<file path="config.mk">
export PLATFORM = asap7
export DESIGN_NAME = fc_func_ctrl
export DESIGN_NICKNAME = d
export VERILOG_FILES = /design/src/rtl/fc_func_ctrl.sv
export SDC_FILE = /design/constraint.sdc
export NUM_CORES = 1
export LEC_CHECK = 0
export BUFFER_PORTS_ARGS = -buffer_cell BUFx2_ASAP7_75t_R
export CAP_MARGIN = 5
export CORE_MARGIN = 1.5
export CORE_UTILIZATION = 43
export CORNER = BC
export DETAILED_ROUTE_END_ITERATION = 6
export GPL_ROUTABILITY_DRIVEN = 0
export GPL_TIMING_DRIVEN = 0
export PLACE_DENSITY = 0.68
export SLEW_MARGIN = 0
export SYNTH_ARGS = -nofsm -noshare
export SYNTH_HDL_FRONTEND = slang
export SYNTH_SLANG_ARGS = --single-unit
</file>
<file path="constraint.sdc">
# times in ps, capacitances in fF
create_clock -name clk -period 505 [get_ports clk]
set_input_delay 75.75 -clock clk [delete_from_list [all_inputs] [get_ports clk]]
set_output_delay 75.75 -clock clk [all_outputs]
set_load 10 [all_outputs]
</file>
<file path="src/rtl/fc_func_ctrl.sv">
// Output-side function unit for a fully-connected CIM layer: sums per-tile partial
// sums, applies ReLU, shift requantisation and saturation, then starts the next layer.
module fc_func_ctrl #(
  parameter int DATA_SIZE   = 8,
  parameter int XBAR_SIZE   = 128,
  parameter int V_CIM_TILES = 7,
  parameter int OUT_NEURONS = 128,
  parameter int PSUM_WIDTH  = 2*DATA_SIZE+$clog2(XBAR_SIZE),
  parameter int SHIFT       = 8,
  parameter int ADDR_WIDTH  = (OUT_NEURONS<=1)?1:$clog2(OUT_NEURONS),
  parameter int SUM_WIDTH   = PSUM_WIDTH+$clog2(V_CIM_TILES)+1
) (
  input  logic                              clk,
  input  logic                              rst,
  input  logic                              i_start,
  output logic                              o_ready,
  output logic                              o_rd_en,
  output logic [ADDR_WIDTH-1:0]             o_rd_addr,
  input  logic [V_CIM_TILES*PSUM_WIDTH-1:0] i_psum,
  output logic                              o_wr_en,
  output logic [ADDR_WIDTH-1:0]             o_wr_addr,
  output logic [DATA_SIZE-1:0]              o_wr_data,
  input  logic                              i_next_ready,
  output logic                              o_next_start
);

  typedef enum logic [1:0] {
    S_IDLE   = 2'd0,
    S_READ   = 2'd1,
    S_DRAIN  = 2'd2,
    S_NOTIFY = 2'd3
  } state_t;

  localparam int EXT_W = SUM_WIDTH - PSUM_WIDTH;
  localparam logic [ADDR_WIDTH-1:0] LAST_ADDR = ADDR_WIDTH'(OUT_NEURONS - 1);
  localparam logic [SUM_WIDTH-1:0]  MAX_Q     = SUM_WIDTH'((1 << DATA_SIZE) - 1);

  state_t                  r_state;
  state_t                  w_state_nxt;
  logic [ADDR_WIDTH-1:0]   r_cnt;
  logic [ADDR_WIDTH-1:0]   w_cnt_nxt;
  logic                    r_drain;
  logic                    w_drain_nxt;
  logic                    r_v1;
  logic [ADDR_WIDTH-1:0]   r_a1;
  logic                    r_wr_en;
  logic [ADDR_WIDTH-1:0]   r_wr_addr;
  logic [DATA_SIZE-1:0]    r_wr_data;
  logic signed [SUM_WIDTH-1:0] w_sum;
  logic [SUM_WIDTH-1:0]    w_shift;
  logic [DATA_SIZE-1:0]    w_act;
  logic                    w_rd_en;

  assign w_rd_en      = (r_state == S_READ);
  assign o_ready      = (r_state == S_IDLE);
  assign o_rd_en      = w_rd_en;
  assign o_rd_addr    = w_rd_en ? r_cnt : {ADDR_WIDTH{1'b0}};
  assign o_wr_en      = r_wr_en;
  assign o_wr_addr    = r_wr_addr;
  assign o_wr_data    = r_wr_data;
  assign o_next_start = (r_state == S_NOTIFY) && i_next_ready;

  // Sequencing: read sweep, two-cycle drain for the pipeline, then wait on the next layer
  always_comb begin
    w_state_nxt = r_state;
    w_cnt_nxt   = r_cnt;
    w_drain_nxt = r_drain;
    case (r_state)
      S_IDLE: begin
        if (i_start) begin
          w_state_nxt = S_READ;
          w_cnt_nxt   = {ADDR_WIDTH{1'b0}};
        end else begin
          w_state_nxt = S_IDLE;
        end
      end
      S_READ: begin
        if (r_cnt == LAST_ADDR) begin
          w_state_nxt = S_DRAIN;
          w_drain_nxt = 1'b0;
        end else begin
          w_cnt_nxt = r_cnt + ADDR_WIDTH'(1);
        end
      end
      S_DRAIN: begin
        if (r_drain) begin
          w_state_nxt = S_NOTIFY;
        end else begin
          w_drain_nxt = 1'b1;
        end
      end
      S_NOTIFY: begin
        if (i_next_ready) begin
          w_state_nxt = S_IDLE;
        end else begin
          w_state_nxt = S_NOTIFY;
        end
      end
      default: begin
        w_state_nxt = S_IDLE;
      end
    endcase
  end

  // Tile reduction, ReLU, requantising shift and clamp to the activation range
  always_comb begin
    w_sum = {SUM_WIDTH{1'b0}};
    for (int t = 0; t < V_CIM_TILES; t++) begin
      w_sum = w_sum + {{EXT_W{i_psum[t*PSUM_WIDTH+PSUM_WIDTH-1]}}, i_psum[t*PSUM_WIDTH +: PSUM_WIDTH]};
    end
    w_shift = w_sum >>> SHIFT;
    if (w_sum[SUM_WIDTH-1]) begin
      w_act = {DATA_SIZE{1'b0}};
    end else if (w_shift > MAX_Q) begin
      w_act = {DATA_SIZE{1'b1}};
    end else begin
      w_act = w_shift[DATA_SIZE-1:0];
    end
  end

  // State, counters and the two pipeline stages
  always_ff @(posedge clk) begin
    if (rst) begin
      r_state   <= S_IDLE;
      r_cnt     <= {ADDR_WIDTH{1'b0}};
      r_drain   <= 1'b0;
      r_v1      <= 1'b0;
      r_a1      <= {ADDR_WIDTH{1'b0}};
      r_wr_en   <= 1'b0;
      r_wr_addr <= {ADDR_WIDTH{1'b0}};
      r_wr_data <= {DATA_SIZE{1'b0}};
    end else begin
      r_state   <= w_state_nxt;
      r_cnt     <= w_cnt_nxt;
      r_drain   <= w_drain_nxt;
      r_v1      <= w_rd_en;
      r_a1      <= r_cnt;
      r_wr_en   <= r_v1;
      r_wr_addr <= r_v1 ? r_a1 : {ADDR_WIDTH{1'b0}};
      r_wr_data <= r_v1 ? w_act : {DATA_SIZE{1'b0}};
    end
  end

endmodule

</file>
==> flow_metrics.tcl, run 1 <==
set metrics [dict create \
    status "completed" \
    cts_buffer_depth 2 \
    required_ps 543 \
    crit_path_frequent_cell "FAx1" \
    syn_to_final_growth_pct 27.15 \
    crit_fanout 8 \
    drive_above_1_share_pct 46.56 \
    synth_comb_area_leader "adder cells" \
    grt_overflow 0 \
    pre_cts_slack_ps -81.83 \
    finalCritPeriodShare_pct 97.51 \
    mostFrequentLayoutCell "BUFx2" \
    htree_levels 2 \
    drv_cap 0 \
    worst_r2r_endpoint "r_cnt[5]" \
    cp.arrival_ps 530 \
    final_cell_area_um2 98.18 \
    hold_viol 0 \
    grt_max_degree 11 \
    yosysTopAreaCellShare_pct 29.87 \
    synth_fa_ha_area_share_pct 32.76 \
    n_antenna_cell 0 \
    track_usage_pct 6.828 \
    cp-start-kind "input pin" \
    final_cell_mix "BUFx2, INVx1, FAx1" \
    rsz0062_at_grt "true" \
    ff2ff_setup_slack_ps 275 \
    numClockSinks 34 \
    ios 191 \
    slew_headroom_pct 77.46 \
    fmax_mhz 2031 \
    powerDensity_mw_per_mm2 23700 \
    synthCells 645 \
    r2r_start "r_cnt[0]" \
    slowest_stage "FAx1" \
    dp_cells 932 \
    cpPeakStageDelay_ps 60 \
    worst_pin_slew_ps 72.14 \
    ys_ff_latch 34 \
    nFillCells 1018 \
    dp_hpwl_mm 1.419 \
    crit_path_start "i_psum[114]" \
    wl_per_cell_um 1.540 \
    via_per_inst 5.785 \
    core_area_um2 176.5 \
    final_max_slew_viol_count 0 \
    synth_cell_types 36 \
    hp-class "reg2reg" \
    synth_seq_area_share_pct 12.84 \
    reg2reg_depth 8 \
    stdcell_count 970 \
    fin_nets 1149 \
    port_buffers 189 \
    antenna_left 0 \
    total_power_mw 2.327 \
    layout_setup_ws_ps 12.58 \
    cp-endpoint "o_wr_data[0]" \
    setup_viol 0 \
    design.die.area_um2 269.0 \
    grt_pass1_wl_mm 2.481 \
    cts_root_buf "BUFx4" \
    hold_start "r_a1[6]" \
    fin_crit_ps 492.4 \
    drc 0 \
    die_h_um 16.40 \
    multi_input_area_um2 59.08 \
    synth_area_leader_cell "FAx1" \
    netlist_area_um2 77.22 \
    start_util_pct 43.76 \
    cts_tree "done" \
    synth_compound_area_share_pct 16.35 \
    synth_xor_area_share_pct 10.44 \
    netlist_top_cells_area "FAx1, DFFHQNx1, INVx1, XOR2x2, XNOR2x2" \
    cp-end-kind "register" \
    path_cells "BUFx2, INVx1, FAx1, INVx1, FAx1, FAx1, INVx1, FAx1, XOR2x2, NAND2x1, OR3x1, AO21x1, OA211x2, XNOR2x2, OR4x1, OA21x2" \
    drtIter0Drc 98 \
    placed_cell_area_um2 94.20 \
    clk_pin_slew_ps 15 \
    synthSimpleGateAreaFrac_pct 16.58 \
    path_class "in2reg" \
    leakage_nw 65.02 \
    worstSkewPairLatency_ps 40 \
    finalClockSkew_ps 1.955 \
    vdd_drop_max_uv 7040 \
    fp.dieW_um 16.40 \
    rows 49 \
    wl_mm 1.494 \
    first_pass_iters 4 \
    synth_nets 923 \
    vias 5611 \
    grt_pass1_vias 5783 \
    seq_area_um2 9.914 \
    numCtsBuffers 5 \
    syn_area_per_cell_um2 0.1197 \
    ys_warn_count 1 \
]
[critical path: cells and delay by family]
| kind | cells | cell delay (ps) |
|---|---|---|
| xor gates and xnor gates | 2 | 69 |
| and+or+nand+nor | 3 | 63 |
| buffers and inverters | 4 | 56 |
| adders and majority gates | 4 | 204 |
| AOI/OAI and AO/OA | 3 | 59 |
[cells in the mapped netlist]
cell type and instances:
INVx1 176, FAx1 113, DFFHQNx1 34, NOR2x1 29, XOR2x2 27, AO21x1 26
OR2x2 26, OA21x2 24, NAND2x1 22, XNOR2x2 20, AND2x2 18, MAJx2 17
OR3x1 17, AND3x1 13, OA211x2 9, OAI21x1 9, OR4x1 9, AOI21x1 8
BUFx2 8, OA31x2 8, AND4x1 5, OA22x2 5, AOI22x1 3, XNOR2x1 3
AO211x2 2, AO221x1 2, AO22x1 2, AOI211x1 2, AOI221x1 1, BUFx3 1
BUFx6f 1, NAND3x1 1, NOR3x1 1, OA221x2 1, OAI22x1 1, OR5x1 1
[registers in the layout, summed over array words and instances, names as in the netlist]
| name | count |
|---|---|
| o_wr_addr | 7 |
| r_v1 | 1 |
| r_drain | 1 |
| r_state | 2 |
| r_a1 | 7 |
| r_cnt | 7 |
| o_wr_en | 1 |
| o_wr_data | 8 |
[worst min path at each step]
stage | cells after the start | endpoint
floorplan | 1 | o_wr_addr[0]
global placement | 1 | o_wr_addr[5]
detailed placement | 1 | o_wr_addr[4]
CTS | 1 | o_wr_addr[6]
global route | 1 | o_wr_addr[6]
finish | 1 | o_wr_addr[6]
[report_power, final]
part | internal, mW | switching [mW]
logic | 1.14 | 1.01
clock network | 0.0297 | 0.0328
registers | 0.108 | 0.00130
[cells by family (layout without fill, tap and decap cells)]
| group | after synthesis | count (layout) |
|---|---|---|
| AO/OA/AOI/OAI | 103 | 103 |
| XOR/XNOR | 50 | 50 |
| adder cells (fa/ha/maj) | 130 | 130 |
| buffers and inverters | 186 | 413 |
| flip-flops | 34 | 34 |
| AND/OR/NAND/NOR | 142 | 142 |
[cell type report]
class,instances,area share (%)
buffer,10,0.8613
clock buffer,7,0.6683
clock inverter,1,0.07425
inverter,176,8.123
timing repair buffer,219,17.09
sequential,34,10.10
multi-input combinational,425,60.17
tap,98,2.911
[timing repair]
action | CTS | global route
gates resized for setup | 0 | 28
hold buffers | 0 | 0
endpoints found under the hold margin | 0 | 0
setup buffers | 14 | 16
pin swaps | 14 | 46
endpoints found under the setup margin | 8 | 8
[routing by layer]
layer | share of wire (%) | vias up | GRT usage, % | wire length [um]
M7 | 0 | - | 0 | 0
M6 | 0 | 0 | 0 | 0
M5 | 12 | 0 | 4.355 | 184
M4 | 9.6 | 118 | 2.148 | 144
M3 | 43 | 312 | 12.27 | 642
M2 | 35 | 2988 | 15.01 | 523
M1 | - | 2193 | - | -
[per-stage QoR]
step / util, % / hold WS (ps) / setup TNS, ps
2_1_floorplan: - / 32.76 / -219.5
3_3_place_gp: 53.38 / 32.86 / -612.7
3_5_place_dp: 53.38 / 33.07 / -624.3
4_1_cts: 54.49 / 31.91 / 0
5_1_grt: 55.64 / 31.78 / -26.39
6_report: 55.64 / 31.58 / 0
(Power assumes the default switching activity.)
==> run 2: changes to the inputs <==
==> constraint.sdc (replaced) <==
# times in ps, capacitances in fF
create_clock -name clk -period 505 [get_ports clk]
set_input_delay 0 -clock clk [delete_from_list [all_inputs] [get_ports clk]]
set_output_delay 0 -clock clk [all_outputs]
set_load 10 [all_outputs]
==> run 2 against run 1 <==
Net effect:
- clock power about the same
- sequential share of layout area up 0.34 points
- core utilization down 1.8 points
- die area unchanged
- global-route usage down 0.25 points
- first-iteration DRC count down 15%
- combinational power down 7%
- register-to-register slack worse by 7 ps
- clock skew down 0.17 ps
- final cell count down 2.5%
- largest power group unchanged
==> flow_metrics.tcl, run 2 (synthesized netlist as in run 1, its figures left out) <==
set metrics [dict create \
    status "completed" \
    setup_viol 0 \
    start_util_pct 43.76 \
    first_pass_iters 4 \
    worst_pin_slew_ps 118.0 \
    slew_headroom_pct 63.11 \
    finalCritPeriodShare_pct 92.47 \
    wl_mm 1.418 \
    grt_pass1_vias 5737 \
    mostFrequentLayoutCell "BUFx2" \
    cts_root_buf "BUFx4" \
    numClockSinks 34 \
    dp_cells 932 \
    nFillCells 993 \
    powerDensity_mw_per_mm2 22900 \
    fp.dieW_um 16.40 \
    wl_m2_um 489 \
    via_per_inst 5.759 \
    seq_area_um2 9.914 \
    clk_pin_slew_ps 15 \
    htree_levels 2 \
    rows 49 \
    ios 191 \
    path_class "in2reg" \
    syn_to_final_growth_pct 23.05 \
    drc 0 \
    core_area_um2 176.5 \
    n_antenna_cell 0 \
    tns_ps 0 \
    crit_buf_inv 3 \
    required_ps 542 \
    vdd_drop_max_uv 7719 \
    design.die.area_um2 269.0 \
    path_cells "BUFx2, FAx1, FAx1, FAx1, INVx1, FAx1, OA21x2, OA221x2, OA31x2, OA211x2, OA21x2, XNOR2x1, OR4x1, OR5x1, BUFx3, OA21x2" \
    die_h_um 16.40 \
    vias 5448 \
    wl_m3_um 592 \
    cts_tree "done" \
    cp-start-kind "input pin" \
    worstSkewPairLatency_ps 40 \
    cpPeakStageDelay_ps 89 \
    reg2reg_depth 9 \
    post-route-util_pct 53.85 \
    wl_per_cell_um 1.499 \
    crit_path_frequent_cell "FAx1" \
    hp-class "in2reg" \
    holdPathStages 4 \
    antenna_left 0 \
    drv_cap 0 \
    crit_family "adder cells" \
    leakage_nw 62.16 \
    fin_crit_ps 467.0 \
    multi_input_area_um2 58.79 \
    fin_nets 1125 \
    port_buffers 189 \
    drtIter0Drc 83 \
    final_max_slew_viol_count 0 \
    cts_buffer_depth 2 \
    rsz0062_at_grt "false" \
    hold_viol 0 \
    track_usage_pct 6.579 \
    grt_max_degree 11 \
    dp_hpwl_mm 1.373 \
    cp-end-kind "register" \
    drive_above_1_share_pct 43.63 \
    final_cell_mix "BUFx2, INVx1, FAx1" \
    stdcell_count 946 \
    largest_reg_flops 8 \
    slowest_stage "FAx1" \
    finalClockSkew_ps 1.788 \
    grt_overflow 0 \
    fmax_mhz 2142 \
    grt_pass1_wl_mm 2.399 \
    crit_fanout 8 \
    ctsResizeCount 0 \
    numCtsBuffers 5 \
    crit_cells 16 \
    dr_wl_m4_um 183 \
    cp.arrival_ps 504 \
]
run 2: cell count changes in the layout (fill, tap and decap cells not counted), sizes merged:
cell,change
BUF,-24
run 2: layout make-up:
type                    instances  share of cell area, %
clock buffers                   7                 0.6905
clock inverters                 1                0.07672
multi-input cells             425                  61.87
repair buffers                195                  14.96
inverters                     176                  8.102
flip-flops and latches         34                  10.43
plain buffers                  10                 0.8593
well taps                      98                  3.008
run 2: timing repair:
action | 4_1_cts | 5_1_grt
hold buffers | 6 | 0
setup buffers | 0 | 0
hold endpoints to repair | 9 | 0
run 2: metrics by stage:
stage	hold slack [ps]	setup WS, ps	cell area [um2]	total power, mW
3_5_place_dp	18.74	-10.28	93.85	2.121
6_report	1.373	38.05	95.02	2.176
2_1_floorplan	12.50	36.93	77.22	1.950
3_3_place_gp	19.48	-8.920	93.85	2.116
4_1_cts	0.3981	36.13	95.02	2.186
5_1_grt	1.639	13.94	95.02	2.275
run 2: worst register-to-register path: cells and delay by family (launching register included):
| family | cells | stage delay, ps |
|---|---|---|
| AOI/OAI and AO/OA | 3 | 61 |
| buffers and inverters | 3 | 55 |
| DFF | 1 | 34 |
| and+or+nand+nor | 3 | 85 |
run 2: final timing paths:
| path | from | endpoint | slack, ps |
|---|---|---|---|
| worst max-delay path | i_psum[3] | o_wr_data[2] | 38 |
| worst min-delay path | rst | r_a1[4] | 1 |
| worst max register to register | r_cnt[1] | r_state[0] | 267 |
| worst min register to register | r_a1[2] | o_wr_addr[2] | 32 |
run 2: power by group:
part           switching (mW)  internal (mW)  leakage (nW)
Clock                  0.0330         0.0297         0.516
Combinational           0.969           1.04          56.0
Sequential            0.00123          0.108          5.59
Total                    1.00           1.17          62.2
run 2: metal layers:
metal / global-route usage (%) / share of wire, % / up-vias
M7: 0 / 0 / -
M6: 0 / 0 / 0
M2: 14.23 / 34 / 2890
M1: - / - / 2146
M3: 11.64 / 42 / 308
M4: 3.163 / 13 / 104
M5: 3.563 / 11 / 0
